File: src/rtl/pipe_ctrl_pkg.sv
// Shared definitions for the pipeline stall/flush sequencer and the stage
// registers it controls: FSM state encoding, the NOP instruction loaded on a
// flush, and the bundle of per-stage control strobes.
package pipe_ctrl_pkg;

    // Sequencer states: normal advance, or holding IF/ID/EX for a mul/div.
    typedef enum logic [1:0] {
        ST_RUN    = 2'd0,
        ST_MULDIV = 2'd1
    } state_t;

    // sll $0,$0,0 -- the word stage registers load when flushed.
    localparam logic [31:0] NOP_INSTR = 32'h0000_0000;

    // Per-stage control strobes driven by the sequencer.
    typedef struct packed {
        logic pc_we;
        logic we_if_id;
        logic we_id_ex;
        logic we_ex_mem;
        logic we_mem_wb;
        logic flush_if_id;
        logic flush_id_ex;
        logic bubble_ex_mem;
    } ctrl_t;

    // Every stage advances, nothing is squashed.
    function automatic ctrl_t ctrl_advance();
        ctrl_t c;
        c.pc_we         = 1'b1;
        c.we_if_id      = 1'b1;
        c.we_id_ex      = 1'b1;
        c.we_ex_mem     = 1'b1;
        c.we_mem_wb     = 1'b1;
        c.flush_if_id   = 1'b0;
        c.flush_id_ex   = 1'b0;
        c.bubble_ex_mem = 1'b0;
        return c;
    endfunction

    // Whole pipeline frozen (data memory not ready), nothing is squashed.
    function automatic ctrl_t ctrl_freeze();
        ctrl_t c;
        c.pc_we         = 1'b0;
        c.we_if_id      = 1'b0;
        c.we_id_ex      = 1'b0;
        c.we_ex_mem     = 1'b0;
        c.we_mem_wb     = 1'b0;
        c.flush_if_id   = 1'b0;
        c.flush_id_ex   = 1'b0;
        c.bubble_ex_mem = 1'b0;
        return c;
    endfunction

endpackage

File: src/rtl/pipeline_stall_controller_sat_counter.sv
// Saturating up-counter with a synchronous clear that wins over increment.
module sat_counter #(
    parameter int W = 16
) (
    input  logic         clk,
    input  logic         rst,
    input  logic         inc,
    input  logic         clr,
    output logic [W-1:0] q
);

    // Count up on inc, stick at all-ones, clear takes priority.
    always_ff @(posedge clk or posedge rst) begin
        if (rst) begin
            q <= {W{1'b0}};
        end else if (clr) begin
            q <= {W{1'b0}};
        end else if (inc && (q != {W{1'b1}})) begin
            q <= q + W'(1);
        end
    end

endmodule

File: src/rtl/pipeline_stall_controller.sv
// Central stall/flush sequencer for the 5-stage pipeline. Merges data-memory
// wait, mul/div occupancy, taken-branch flush and load-use stall into the
// per-stage write enables, and keeps a saturating count of frozen-PC cycles.
module pipeline_stall_controller
    import pipe_ctrl_pkg::*;
#(
    parameter int MULDIV_TIMEOUT = 64,
    parameter int CNT_W          = 16
) (
    input  logic             clk,
    input  logic             rst,
    input  logic             load_use_stall,
    input  logic             branch_taken_EX,
    input  logic             muldiv_start_EX,
    input  logic             muldiv_done,
    input  logic             dmem_req,
    input  logic             dmem_ready,
    input  logic             stat_clr,
    output logic             pc_WE,
    output logic             WE_if_id,
    output logic             WE_id_ex,
    output logic             WE_ex_mem,
    output logic             WE_mem_wb,
    output logic             flush_if_id,
    output logic             flush_id_ex,
    output logic             bubble_ex_mem,
    output logic             muldiv_busy,
    output logic             timeout_err,
    output logic [CNT_W-1:0] stall_count
);

    localparam int             WAIT_W    = (MULDIV_TIMEOUT > 2) ? $clog2(MULDIV_TIMEOUT) : 1;
    localparam logic [WAIT_W-1:0] WAIT_LAST = WAIT_W'(MULDIV_TIMEOUT - 1);

    state_t            r_state;
    logic [WAIT_W-1:0] r_wait_cnt;
    logic              r_timeout_err;

    logic  w_mem_wait;
    logic  w_in_muldiv;
    logic  w_at_limit;
    logic  w_md_exit;
    logic  w_md_abort;
    ctrl_t w_ctrl;

    assign w_mem_wait  = dmem_req & ~dmem_ready;
    assign w_in_muldiv = (r_state == ST_MULDIV);
    assign w_at_limit  = (r_wait_cnt == WAIT_LAST);
    // Exit cycle of a mul/div: the result is ready or we give up on it.
    assign w_md_exit   = w_in_muldiv & ~w_mem_wait & (muldiv_done | w_at_limit);
    assign w_md_abort  = w_md_exit & ~muldiv_done;

    // Output decode: memory wait freezes everything; otherwise the state picks
    // the hold pattern, and branch/load-use only act while EX really advances.
    always_comb begin
        w_ctrl = ctrl_advance();
        if (w_mem_wait) begin
            w_ctrl = ctrl_freeze();
        end else begin
            case (r_state)
                ST_RUN: begin
                    if (branch_taken_EX) begin
                        // Wrong-path fetch is squashed; a pending load-use stall is moot.
                        w_ctrl.flush_if_id = 1'b1;
                        w_ctrl.flush_id_ex = 1'b1;
                    end else if (load_use_stall) begin
                        w_ctrl.pc_we       = 1'b0;
                        w_ctrl.we_if_id    = 1'b0;
                        w_ctrl.flush_id_ex = 1'b1;
                    end else begin
                        w_ctrl = ctrl_advance();
                    end
                end
                ST_MULDIV: begin
                    if (w_md_exit) begin
                        if (branch_taken_EX) begin
                            w_ctrl.flush_if_id = 1'b1;
                            w_ctrl.flush_id_ex = 1'b1;
                        end else begin
                            w_ctrl = ctrl_advance();
                        end
                    end else begin
                        // Hold the mul/div in EX and let MEM/WB drain behind bubbles.
                        w_ctrl.pc_we         = 1'b0;
                        w_ctrl.we_if_id      = 1'b0;
                        w_ctrl.we_id_ex      = 1'b0;
                        w_ctrl.bubble_ex_mem = 1'b1;
                    end
                end
                default: begin
                    w_ctrl = ctrl_advance();
                end
            endcase
        end
    end

    // Sequencer FSM with its wait counter and the sticky timeout flag.
    always_ff @(posedge clk or posedge rst) begin
        if (rst) begin
            r_state       <= ST_RUN;
            r_wait_cnt    <= {WAIT_W{1'b0}};
            r_timeout_err <= 1'b0;
        end else if (!w_mem_wait) begin
            case (r_state)
                ST_RUN: begin
                    // A branch in EX wins over a (malformed) concurrent mul/div start.
                    if (muldiv_start_EX && !branch_taken_EX) begin
                        r_state    <= ST_MULDIV;
                        r_wait_cnt <= {WAIT_W{1'b0}};
                    end
                end
                ST_MULDIV: begin
                    if (w_md_exit) begin
                        r_state <= ST_RUN;
                        if (w_md_abort) begin
                            r_timeout_err <= 1'b1;
                        end
                    end else begin
                        r_wait_cnt <= r_wait_cnt + WAIT_W'(1);
                    end
                end
                default: begin
                    r_state    <= ST_RUN;
                    r_wait_cnt <= {WAIT_W{1'b0}};
                end
            endcase
        end
    end

    sat_counter #(
        .W (CNT_W)
    ) u_stall_cnt (
        .clk (clk),
        .rst (rst),
        .inc (~w_ctrl.pc_we),
        .clr (stat_clr),
        .q   (stall_count)
    );

    assign pc_WE         = w_ctrl.pc_we;
    assign WE_if_id      = w_ctrl.we_if_id;
    assign WE_id_ex      = w_ctrl.we_id_ex;
    assign WE_ex_mem     = w_ctrl.we_ex_mem;
    assign WE_mem_wb     = w_ctrl.we_mem_wb;
    assign flush_if_id   = w_ctrl.flush_if_id;
    assign flush_id_ex   = w_ctrl.flush_id_ex;
    assign bubble_ex_mem = w_ctrl.bubble_ex_mem;
    assign muldiv_busy   = w_in_muldiv;
    assign timeout_err   = r_timeout_err;

endmodule

File: config.mk
export PLATFORM = ihp-sg13g2
export DESIGN_NAME = pipeline_stall_controller
export DESIGN_NICKNAME = d
export VERILOG_FILES = /design/src/rtl/pipe_ctrl_pkg.sv /design/src/rtl/pipeline_stall_controller_sat_counter.sv /design/src/rtl/pipeline_stall_controller.sv
export SDC_FILE = /design/constraint.sdc
export NUM_CORES = 1
export LEC_CHECK = 0
export BUFFER_PORTS_ARGS = -buffer_cell sg13g2_buf_4
export CORE_MARGIN = 17
export CORE_UTILIZATION = 40
export CTS_CLUSTER_DIAMETER = 80
export CTS_CLUSTER_SIZE = 5
export DETAILED_ROUTE_END_ITERATION = 7
export PLACE_DENSITY_LB_ADDON = 0.05
export SLEW_MARGIN = 20
export SYNTH_ARGS = -nofsm -noshare
export SYNTH_HDL_FRONTEND = slang
export SYNTH_SLANG_ARGS = --single-unit
File: constraint.sdc
create_clock -name clk -period 1.85 [get_ports clk]
set_clock_uncertainty 0.2 [all_clocks]
set_input_delay 0.2775 -clock clk [delete_from_list [all_inputs] [get_ports clk]]
set_output_delay 0.2775 -clock clk [all_outputs]
set_load 0.03 [all_outputs]
Word level (Yosys, flattened, before mapping)
Index checks and enable logic that the tools add are counted.
{"block": "totals", "out_inout_bits": 26, "reg_bits": 25, "inputBits": 9, "word_cells": 47}
{"block": "classes", "n_addsub": 2, "eq_ne": 6, "n_bitwise": 9, "muxes": 18, "n_reduce_logical": 8}
{"op": "$mux W16", "n": 2}
{"op": "$add A16 B1 Y16 const B", "n": 1}
{"op": "$ne A16 B16 Y1 const B", "n": 1}
{"op": "$pmux W8 S2", "n": 1}
{"op": "$mux W2", "n": 6}
{"op": "$mux W6", "n": 2}
{"op": "$pmux W6 S2", "n": 1}
{"op": "$mux W8", "n": 1}
{"op": "$add A6 B1 Y6 const B", "n": 1}
{"op": "$eq A6 B6 Y1 const B", "n": 1}
{"op": "$reduce_and A3 Y1", "n": 2}
{"op": "$mux W5", "n": 1}
{"op": "$and A1 B1 Y1", "n": 4}
{"op": "$ne A2 B2 Y1 const B", "n": 2}
{"op": "$not A1 Y1", "n": 4}
{"op": "$pmux W2 S2", "n": 1}
{"op": "$reduce_and A4 Y1", "n": 1}
{"op": "$mux W3", "n": 1}
{"op": "$eq A2 B1 Y1 const B", "n": 1}
{"op": "$logic_and A1 B1 Y1", "n": 2}
{"op": "$logic_not A2 Y1", "n": 1}
{"op": "$mux W1", "n": 2}
{"op": "$ne A2 B1 Y1 const B", "n": 1}
{"op": "$reduce_bool A2 Y1", "n": 1}
{"op": "2 further kinds", "n": 2}

Logic depth before layout (Yosys ltp)
Gate-level depths: netlist of run 1.
{"block": "depth", "word_depth": 12, "depth_mapped": 6, "ltp_nobuf": 5}

By module
Synthesis of run 1 repeated with hierarchy kept, for this count alone.
{"block": "hier_totals", "cells_unflattened": 162, "area_unflattened_um2": 2452.9}
{"mod": "sat_counter", "seq_area_each_um2": 783.8, "cells_each": 97, "area_each_um2": 1562.2, "instances": 1}
{"mod": "pipeline_stall_controller", "seq_area_each_um2": 391.9, "cells_each": 65, "area_each_um2": 890.7, "instances": 1}

Least setup slack after synthesis of run 1
Ideal clock, no wire load.
{"block": "synth_path", "kind": "register to register", "start": "register r_state[0]", "end": "register u_stall_cnt.q[6]", "n_path_buf": 0, "slack_ns": 0.311, "stages_incl_launch_ff": 6, "period_less_slack_ns": 1.539, "t_required_ns": 1.532, "arrival_ns": 1.221, "setup_time_ns": 0.118, "path_cell_list": "dfrbpq_1 nor2b_2 o21ai_1 a221oi_1 nand4_1 mux2_1"}
{"block": "synth_via", "elab_chain_len": 9, "elab_cells_between_ends": 10, "cone_classes": "eq/ne: 1; mux: 3; bitwise: 3; reduce/logical: 3"}
{"item": "start, declared", "line": "pipeline_stall_controller.sv:35", "source": "state_t r_state;"}
{"item": "start signal, assigned", "line": "pipeline_stall_controller.sv:100", "source": "r_state <= ST_RUN;"}
{"item": "start signal, assigned", "line": "pipeline_stall_controller.sv:108", "source": "r_state <= ST_MULDIV;"}
{"item": "start signal, assigned", "line": "pipeline_stall_controller.sv:114", "source": "r_state <= ST_RUN;"}
{"item": "$eq A2 B1 Y1", "line": "pipeline_stall_controller.sv:47, pipeline_stall_controller.sv:60"}
{"item": "$and A1 B1 Y1 (2 in a row)", "line": "pipeline_stall_controller.sv:50", "source": "assign w_md_exit = w_in_muldiv & ~w_mem_wait & (muldiv_done | w_at_limit);"}
{"item": "$mux W3", "line": "pipeline_stall_controller.sv:75", "source": "if (w_md_exit) begin"}
{"item": "$pmux W8 S2 (*)", "line": "pipeline_stall_controller.sv:60", "source": "case (r_state)"}
{"item": "$mux W8 (*)", "line": "pipeline_stall_controller.sv:57", "source": "if (w_mem_wait) begin"}
{"item": "$not A1 Y1 (*)", "line": "pipeline_stall_controller.sv:135", "source": ".inc (~w_ctrl.pc_we),"}
{"item": "$logic_and A1 B1 Y1 (*)", "line": "pipeline_stall_controller_sat_counter.sv:18", "source": "end else if (inc && (q != {W{1'b1}})) begin"}
{"item": "$reduce_bool A2 Y1 (no line) (*)"}
{"item": "end signal, assigned", "line": "pipeline_stall_controller_sat_counter.sv:15", "source": "q <= {W{1'b0}};"}
{"item": "end signal, assigned", "line": "pipeline_stall_controller_sat_counter.sv:17", "source": "q <= {W{1'b0}};"}
{"item": "end signal, assigned", "line": "pipeline_stall_controller_sat_counter.sv:19", "source": "q <= q + W'(1);"}
{"item": "end, declared", "line": "pipeline_stall_controller_sat_counter.sv:9", "source": "output logic [W-1:0] q"}
Every way passes the cells marked *; elsewhere a longest branch is shown, timed or not.
A chain may end at the register's enable or synchronous reset.

Worst setup path after layout of run 1
{"block": "layout_path", "start": "register r_wait_cnt[0]", "end": "output pc_WE"}
{"block": "layout_via", "elab_chain_len": 6}
{"item": "start, declared", "line": "pipeline_stall_controller.sv:36", "source": "logic [WAIT_W-1:0] r_wait_cnt;"}
{"item": "start signal, assigned", "line": "pipeline_stall_controller.sv:101", "source": "r_wait_cnt <= {WAIT_W{1'b0}};"}
{"item": "start signal, assigned", "line": "pipeline_stall_controller.sv:109", "source": "r_wait_cnt <= {WAIT_W{1'b0}};"}
{"item": "start signal, assigned", "line": "pipeline_stall_controller.sv:119", "source": "r_wait_cnt <= r_wait_cnt + WAIT_W'(1);"}
{"item": "$eq A6 B6 Y1", "line": "pipeline_stall_controller.sv:48", "source": "assign w_at_limit = (r_wait_cnt == WAIT_LAST);"}
{"item": "$or A1 B1 Y1", "line": "pipeline_stall_controller.sv:50"}
{"item": "$and A1 B1 Y1", "line": "pipeline_stall_controller.sv:50"}
{"item": "$mux W3", "line": "pipeline_stall_controller.sv:75"}
{"item": "$pmux W8 S2", "line": "pipeline_stall_controller.sv:60"}
{"item": "$mux W8", "line": "pipeline_stall_controller.sv:57"}
{"item": "end, declared", "line": "pipeline_stall_controller.sv:19", "source": "output logic pc_WE,"}
Every way passes these cells.

==> metrics.yaml, run 1 <==
cap_violations: 0
max-clock-path-buffers: 2
antenna_found_initial: 0
synth_compound_area_frac: 0.124
crit_path_max_incr_delay_ns: 0.24
worst_slew_pin_slew_ns: 0.355
io_pins: 35
rsz0062_at_grt: "no"
cpMaxStageDelayCell: "dfrbpq_1"
p_leak_nw: 191
nFillCells: 343
hold_path_class: "reg -> reg"
final_layout_size_suffix_gt1_frac: 0.224
start_util: 0.414
finalPower_mw: 1.10
reg2reg_depth: 7
cellPowerDensity_mw_per_mm2: 367
wl_um: 4530
grt_pass1_vias: 1178
cts_root_buffer: "buf_4"
yosys.area_share.xor_xnor: 0.0181
postRouteAntennaNets: 0
whs_ns: 0.0929
ir_drop_mv: 2.25
drv_fanout: 0
die-area_mm2: 0.0124
cts_hold_buffers: 0
drt_pass1_iterations: 4
crit_fanout: 6
gp_congestion: 0.488
fmax_mhz: 597
clk_pin_slew_ns: 0.04
nWellTaps: 0
cts_buffers: 5
min_from: "timeout_err$_DFFE_PP0P_"
synthSimpleGateAreaFrac: 0.264
status: "completed"
yosysWarnings: 1
overflow: 0
startpoint_type: "register"
final_common_cell: "buf_4"
muxShareOfSynthArea: 0.0686
die_h_um: 112
grt_pass1_wl_um: 7470
cts_tree: "built"
fp.dieW_um: 112
slew_headroom: 0.858
track_usage: 0.0540
yosysSeqAreaShare: 0.489
tns_ns: 0
seqCellArea_mm2: 0.00118
final_nets: 203
postSynthCellCount: 149
core_area_mm2: 0.00581
endpoint_kind: "output port"
crit_chain: "nand3_1, o21ai_1, buf_1, and2_1, buf_4"
synth_comb_area_leader: "simple AND/OR/NAND/NOR gates"
hold_viol_final: 0
crit_type: "reg -> out"
clock_latency_ns: 0.19
period_share: 0.905
clkSinkCount: 24
ys_types: 25
area_delta_synth_final_pct: 24.7
port_buffers: 34
ys_ff_latch: 24
diodes: 0
syn-cell-area_mm2: 0.00241
final_max_slew_viol_count: 0
r2r_setup_slack_ns: 0.26
drtIter0Drc: 26
syn_avg_cell_area_um2: 16.1
finalCriticalPeriod_ns: 1.67
vias_per_cell: 5.88
regToRegEndpoint: "u_stall_cnt.q[5]$_DFFE_PP0P_"
worst_ep_required_time_ns: 1.37
avgRoutedWirePerCell_um: 23.6
multiInputGateArea_mm2: 0.00114
cp-endpoint: "pc_WE"
final_cell_mix: "39 x buf_4, 24 x dfrbpq_1, 18 x nor2_1"
crit_arrival_ns: 1.20
r2r-start: "r_wait_cnt[0]$_DFFE_PP0P_"
rows: 20
critPathLaunch: "r_wait_cnt[0]$_DFFE_PP0P_"
cts.htree.levels: 2
vias: 1129
cts_resized: 0
syn-num-nets: 158
grt_max_degree: 9
setup_viol: 0
drc_errors: 0
hpwlAfterDp_um: 3580
==> per-layer routing <==
| metal | up-vias | GRT usage | routed length [um] |
|---|---|---|---|
| Metal3 | 2 | 0.0819 | 1970 |
| Metal1 | 626 | - | - |
| Metal4 | 0 | 0 | 15 |
| Metal2 | 501 | 0.142 | 2540 |
| Metal5 | - | 0 | 0 |
==> through the flow <==
step	instance area, um^2	setup slack [ns]	utilization	std cells
2_1_floorplan	2410	0.311	-	149
3_3_place_gp	2920	0.270	0.503	186
3_5_place_dp	2920	0.239	0.503	186
4_1_cts	2990	0.0291	0.516	191
5_1_grt	3000	0.0884	0.517	192
6_report	3000	0.175	0.517	192
==> flip-flops by register name, summed over array words and instances (netlist names) <==
| name | flops |
|---|---|
| r_state | 1 |
| r_wait_cnt | 6 |
| timeout_err | 1 |
| u_stall_cnt.q | 16 |
==> worst max-delay path, delay by kind of cell (launching register included) <==
kind,cells,cell delay [ns]
AND/OR/NAND/NOR,2,0.32
flip-flops,1,0.24
buffers and inverters,2,0.24
AO/OA/AOI/OAI,1,0.20
==> cells by family (layout without fill, tap and decap cells) <==
logic type             after synthesis  in the layout
XOR/XNOR                             3              3
AND/OR/NAND/NOR                     70             70
flip-flops                          24             24
multiplexers                         9              9
buffers and inverters               14             57
AO/OA/AOI/OAI                       29             29
==> power breakdown <==
group / internal, mW / switching [mW]
sequential: 0.735 / 0.0219
combinational: 0.0633 / 0.0757
clock: 0.0996 / 0.107
total: 0.898 / 0.204
==> cells in the mapped netlist <==
cell | instances | area [um^2]
dfrbpq_1 | 24 | 1180
or4_1 | 1 | 14.5
nor2_1 | 18 | 131
nor4_1 | 1 | 10.9
a22oi_1 | 1 | 10.8
or4_2 | 1 | 16.3
nand3_1 | 10 | 90.7
nand4_1 | 5 | 54.4
nand2_1 | 9 | 65.3
nor2b_1 | 11 | 99.8
and3_1 | 3 | 38.1
a21o_1 | 5 | 63.5
and2_1 | 6 | 54.4
mux2_1 | 8 | 145
xnor2_1 | 3 | 43.5
a21oi_2 | 1 | 14.5
o21ai_1 | 12 | 109
nor2b_2 | 1 | 12.7
a221oi_1 | 2 | 29.0
a21oi_1 | 8 | 72.6
inv_1 | 8 | 43.5
buf_1 | 6 | 43.5
nor3_1 | 2 | 18.1
mux2_2 | 1 | 20.0
and4_1 | 2 | 29.0
==> cell type report <==
cell class	count	area share
multi-input combinational	111	0.381
timing repair buffer	44	0.189
sequential	24	0.392
inverter	8	0.0145
clock buffer	5	0.0242
==> what timing repair did <==
item | CTS | global route
endpoints found under the hold margin | 0 | 0
setup buffers | 0 | 1
setup endpoints to repair | 0 | 3
==> worst min path at each step <==
stage / endpoint / slack (ns) / cells after the start
2_1_floorplan: r_wait_cnt[2]$_DFFE_PP0P_ / 0.07 / 1
4_1_cts: timeout_err$_DFFE_PP0P_ / 0.1 / 1
3_3_place_gp: timeout_err$_DFFE_PP0P_ / 0.08 / 1
3_5_place_dp: timeout_err$_DFFE_PP0P_ / 0.08 / 1
5_1_grt: timeout_err$_DFFE_PP0P_ / 0.11 / 1
6_report: timeout_err$_DFFE_PP0P_ / 0.09 / 1
Note: power is estimated with default switching activity, not from simulation.
==> inputs of run 2 (changes only) <==
CORE_UTILIZATION = 54   (was 40)
SYNTH_HIERARCHICAL = 1   (was not set)
==> run 2 against run 1 <==
Synthesized area up 2.0%. Critical path depth up 1. Largest power group unchanged. Highest routed layer unchanged. Non-clock buffer count unchanged. Sequential share of layout area down 0.71 points. Critical path type unchanged. Core utilization up 20 points.
==> metrics.yaml, run 2 <==
synth_area_leaders: "dfrbpq_1 48%, a21oi_1 6.3%, nor3_1 5.9%"
grt_pass1_wl_um: 7600
cts_setup_buffers: 0
ir_drop_mv: 3.90
diodes: 0
cellPowerDensity_mw_per_mm2: 392
largest_register: "u_stall_cnt/q"
final_nets: 216
synthFlopType: "dfrbpq_1"
yosysMostFrequentCell: "dfrbpq_1"
top_regs: "u_stall_cnt/q: 16 flops, r_wait_cnt: 6 flops"
cts_tree: "built"
overflow: 0
worst_ep_required_time_ns: 1.37
placed_area_mm2: 0.00297
postRouteAntennaNets: 0
syn-num-nets: 171
startpoint_type: "register"
clkSinkCount: 24
nWellTaps: 0
drt_pass1_iterations: 4
yosysWarnings: 4
worst_slew_pin_slew_ns: 0.295
antenna_found_initial: 0
p_leak_nw: 94.4
cts_buffers: 5
grt_pass1_vias: 1282
fp.dieW_um: 101
drtIter0Drc: 50
slew_headroom: 0.882
dp.cells: 199
crit_arrival_ns: 1.24
die-area_mm2: 0.0103
port_buffers: 34
final_max_slew_viol_count: 0
ys_types: 25
drv_fanout: 0
vias_per_cell: 6.07
final_common_cell: "buf_4"
endpoint_kind: "output port"
finalPower_mw: 1.20
finalCriticalPeriod_ns: 1.72
avgRoutedWirePerCell_um: 21.9
gp_congestion: 0.509
cts_root_buffer: "buf_2"
cap_violations: 0
worst_slack_ns: 0.129
instances_no_fill: 208
setup_viol: 0
largest_reg_flops: 16
track_usage: 0.0654
cts.htree.levels: 2
crit_type: "reg -> out"
synth_common_cells: "24 x dfrbpq_1, 17 x a21oi_1, 16 x nor2_1, 16 x nor3_1, 13 x nand2_1"
rsz0062_at_grt: "no"
fmax_mhz: 581
finalInstanceArea_mm2: 0.00306
die_h_um: 101
drc_errors: 0
io_pins: 35
status: "completed"
start_util: 0.572
period_share: 0.930
crit_fanout: 6
hold_path_class: "reg -> reg"
grt_max_degree: 9
area_delta_synth_final_pct: 24.8
syn-cell-area_mm2: 0.00245
vias: 1263
yosysSeqAreaShare: 0.479
clock_latency_ns: 0.20
max-clock-path-buffers: 2
hpwlAfterDp_um: 3680
place_worst_setup_slack_ns: 0.0722
clk_pin_slew_ns: 0.07
synth_top_area_cell: "dfrbpq_1"
final_cell_mix: "34 x buf_4, 23 x dfrbpq_1, 17 x a21oi_1"
ys_ff_latch: 24
core_area_mm2: 0.00429
final_layout_size_suffix_gt1_frac: 0.236
wl_um: 4560
rows: 17
syn_avg_cell_area_um2: 15.1
fin_util: 0.714
whs_ns: 0.0977
postSynthCellCount: 162
hold_viol_final: 0
tns_ns: 0
synth_top_area_frac: 0.479
## run 2: layout make-up
type / count / area [um^2]
Sequential cell: 24 / 1180
Timing Repair Buffer: 44 / 575
Multi-Input combinational cell: 120 / 1170
Fill cell: 207 / 1230
Clock buffer: 8 / 67.1
Inverter: 12 / 67.1
## run 2: worst max-delay path, cell delays in order, from the launching register on
cell and delay (ns):
dfrbpq_1 0.25, nand4_1 0.18, o21ai_1 0.15, buf_1 0.14, nand3_1 0.12, o21ai_1 0.07
buf_4 0.13
## run 2: logic make-up after synthesis
kind of cell,Yosys count,share of synthesized area
simple gates,87,0.336
compound gates,30,0.118
flops,24,0.479
buf+inv,18,0.0451
mux,3,0.0222
## run 2: repair_timing
item                                    CTS  global route
resized for setup                         0             2
endpoints found under the setup margin    0             3
hold buffers                              0             1
endpoints found under the hold margin     0             1
## run 2: final timing paths
check	cells after the start	start	endpoint	slack (ns)
max	6	r_wait_cnt[2]$_DFFE_PP0P_	flush_id_ex	0.13
min	1	timeout_err$_DFFE_PP0P_	timeout_err$_DFFE_PP0P_	0.1
max reg2reg	8	r_state[0]$_DFFE_PP0P_	u_stall_cnt/q[14]$_DFFE_PP0P_	0.16
min reg2reg	1	timeout_err$_DFFE_PP0P_	timeout_err$_DFFE_PP0P_	0.1
max in group asynchronous	3	rst	u_stall_cnt/q[9]$_DFFE_PP0P_	0.91
min in group asynchronous	2	rst	u_stall_cnt/q[14]$_DFFE_PP0P_	0.24
## run 2: routing by layer
layer | global-route usage | vias up | routed length (um)
Metal1 | - | 677 | -
Metal2 | 0.161 | 562 | 2310
Metal3 | 0.108 | 24 | 2160
Metal4 | 0 | 0 | 92
Metal5 | 0 | - | 0
## run 2: report_power, final
part / switching [mW] / total [mW] / internal, mW
combinational: 0.104 / 0.191 / 0.0861
sequential: 0.0530 / 0.831 / 0.778
clock: 0.105 / 0.178 / 0.0721
total: 0.263 / 1.20 / 0.936
==> inputs of run 3 (changes only) <==
CELL_PAD_IN_SITES_DETAIL_PLACEMENT = 1   (was not set)
CELL_PAD_IN_SITES_GLOBAL_PLACEMENT = 1   (was not set)
CORE_UTILIZATION = 42   (was 54)
CTS_BUF_LIST = sg13g2_buf_4 sg13g2_buf_8 sg13g2_buf_16   (was not set)
==> run 3 against run 2 <==
Sequential share of layout area is 0.86 points lower. Register-to-register slack hardly changed. Maximum frequency is 1.7% higher. Non-clock buffer count is 8 higher. Die area is 19% higher. Total power is 5.2% higher. Critical path depth stayed put. Critical path type unchanged. Largest power group unchanged.
==> metrics.yaml, run 3 (synthesized netlist as in run 2, its figures left out) <==
final_nets: 224
hold_viol_final: 0
cts.htree.levels: 2
setup_viol: 0
start_util: 0.450
drc_errors: 0
drt_pass1_iterations: 4
antenna_found_initial: 0
p_int_mw: 0.979
crit_family: "simple AND/OR/NAND/NOR gates"
p_leak_nw: 140
crit_arrival_ns: 1.21
core_area_mm2: 0.00545
overflow: 0
pwr-share-clk: 0.176
cpMaxStageDelayCell: "dfrbpq_1"
switching_share: 0.224
drv_fanout: 0
track_usage: 0.0630
worstSetupPathDepth: 6
startpoint_type: "register"
worst_ep_required_time_ns: 1.37
crit_fanout: 4
tns_ns: 0
cts_tree: "built"
diodes: 0
final_cell_mix: "39 x buf_4, 22 x dfrbpq_1, 17 x a21oi_1, 17 x buf_1"
period_share: 0.914
status: "completed"
die-area_mm2: 0.0122
grt_pass1_vias: 1389
fp.dieW_um: 110
clock_latency_ns: 0.19
port_buffers: 34
crit_chain: "nand4_1, o21ai_1, buf_2, nand3_1, o21ai_1, buf_4"
wl_um: 5310
cts_buffers: 5
hold_path_depth: 1
p_seq_frac: 0.657
nFillCells: 374
avgRoutedWirePerCell_um: 24.6
endpoint_kind: "output port"
clk_pin_slew_ns: 0.05
crit_type: "reg -> out"
final_max_slew_viol_count: 0
rsz0062_at_grt: "no"
finalPower_mw: 1.26
vias: 1330
grt_max_degree: 9
fmax_mhz: 591
die_h_um: 110
top_regs: "u_stall_cnt/q: 16 flops, r_wait_cnt: 6 flops"
slew_headroom: 0.881
gp_congestion: 0.487
finalCriticalPeriod_ns: 1.69
area_delta_synth_final_pct: 27.8
max-clock-path-buffers: 2
io_pins: 35
worst_slew_pin_slew_ns: 0.298
path_buf_inv: 2
postRouteAntennaNets: 0
nWellTaps: 0
multiInputGateArea_mm2: 0.00117
combPwrFrac: 0.167
grt_pass1_wl_um: 8650
crit_path_max_incr_delay_ns: 0.21
final_layout_size_suffix_gt1_frac: 0.236
hpwlAfterDp_um: 4190
rows: 19
final_common_cell: "buf_4"
seqCellArea_mm2: 0.00118
drtIter0Drc: 58
reg2reg_depth: 9
cap_violations: 0
vias_per_cell: 6.16
cts_root_buffer: "buf_4"
ir_drop_mv: 3.68
switching_power_mw: 0.282
largest_reg_flops: 16
largest_register: "u_stall_cnt/q"
path_common_cell: "o21ai_1"
clkSinkCount: 24
cellPowerDensity_mw_per_mm2: 402
hold_path_class: "reg -> reg"
==> run 3: cell type report <==
cell class,count,area share
Clock buffer,5,0.0231
Multi-Input combinational cell,120,0.374
Sequential cell,24,0.376
Inverter,12,0.0214
Clock inverter,3,0.00521
Timing Repair Buffer,52,0.200
==> run 3: power by group through the flow <==
stage,combinational (mW),sequential (mW),clock [mW]
3_5_place_dp,0.204,0.832,0
4_1_cts,0.206,0.822,0.228
5_1_grt,0.236,0.834,0.252
6_report,0.210,0.829,0.222
3_3_place_gp,0.197,0.830,0
2_1_floorplan,0.114,0.834,0
==> run 3: worst paths after layout <==
kind / startpoint / end / slack (ns)
worst max-delay path: r_wait_cnt[3]$_DFFE_PP0P_ / flush_id_ex / 0.16
worst min-delay path: timeout_err$_DFFE_PP0P_ / timeout_err$_DFFE_PP0P_ / 0.09
worst max register to register: r_state[0]$_DFFE_PP0P_ / u_stall_cnt/q[11]$_DFFE_PP0P_ / 0.16
worst min register to register: timeout_err$_DFFE_PP0P_ / timeout_err$_DFFE_PP0P_ / 0.09
max in group asynchronous: rst / u_stall_cnt/q[5]$_DFFE_PP0P_ / 1.01
min in group asynchronous: rst / u_stall_cnt/q[1]$_DFFE_PP0P_ / 0.14
==> run 3: what timing repair did <==
| item | CTS | global route |
|---|---|---|
| hold buffers | 0 | 0 |
| gates resized for setup | 0 | 4 |
| setup buffers | 0 | 6 |
| endpoints found under the setup margin | 0 | 9 |
==> run 3: routing by layer <==
layer | routed length [um] | GRT usage | part of all wire | vias to the layer above
Metal5 | 0 | 0 | 0 | -
Metal4 | 66 | 0 | 0.012 | 0
Metal3 | 2130 | 0.0931 | 0.40 | 12
Metal2 | 3110 | 0.169 | 0.59 | 622
Metal1 | - | - | - | 696
==> run 3: metrics by stage <==
stage               cell area, um^2  cells  setup WS (ns)  hold WS [ns]   util
CTS                            3080    210         0.0267        0.0952  0.566
global placement               2990    202          0.113        0.0772  0.549
floorplan                      2450    162        0.00728        0.0625      -
global route                   3140    216       0.000137         0.110  0.576
detailed placement             2990    202       -0.00486        0.0808  0.549
finish                         3140    216          0.159        0.0896  0.576
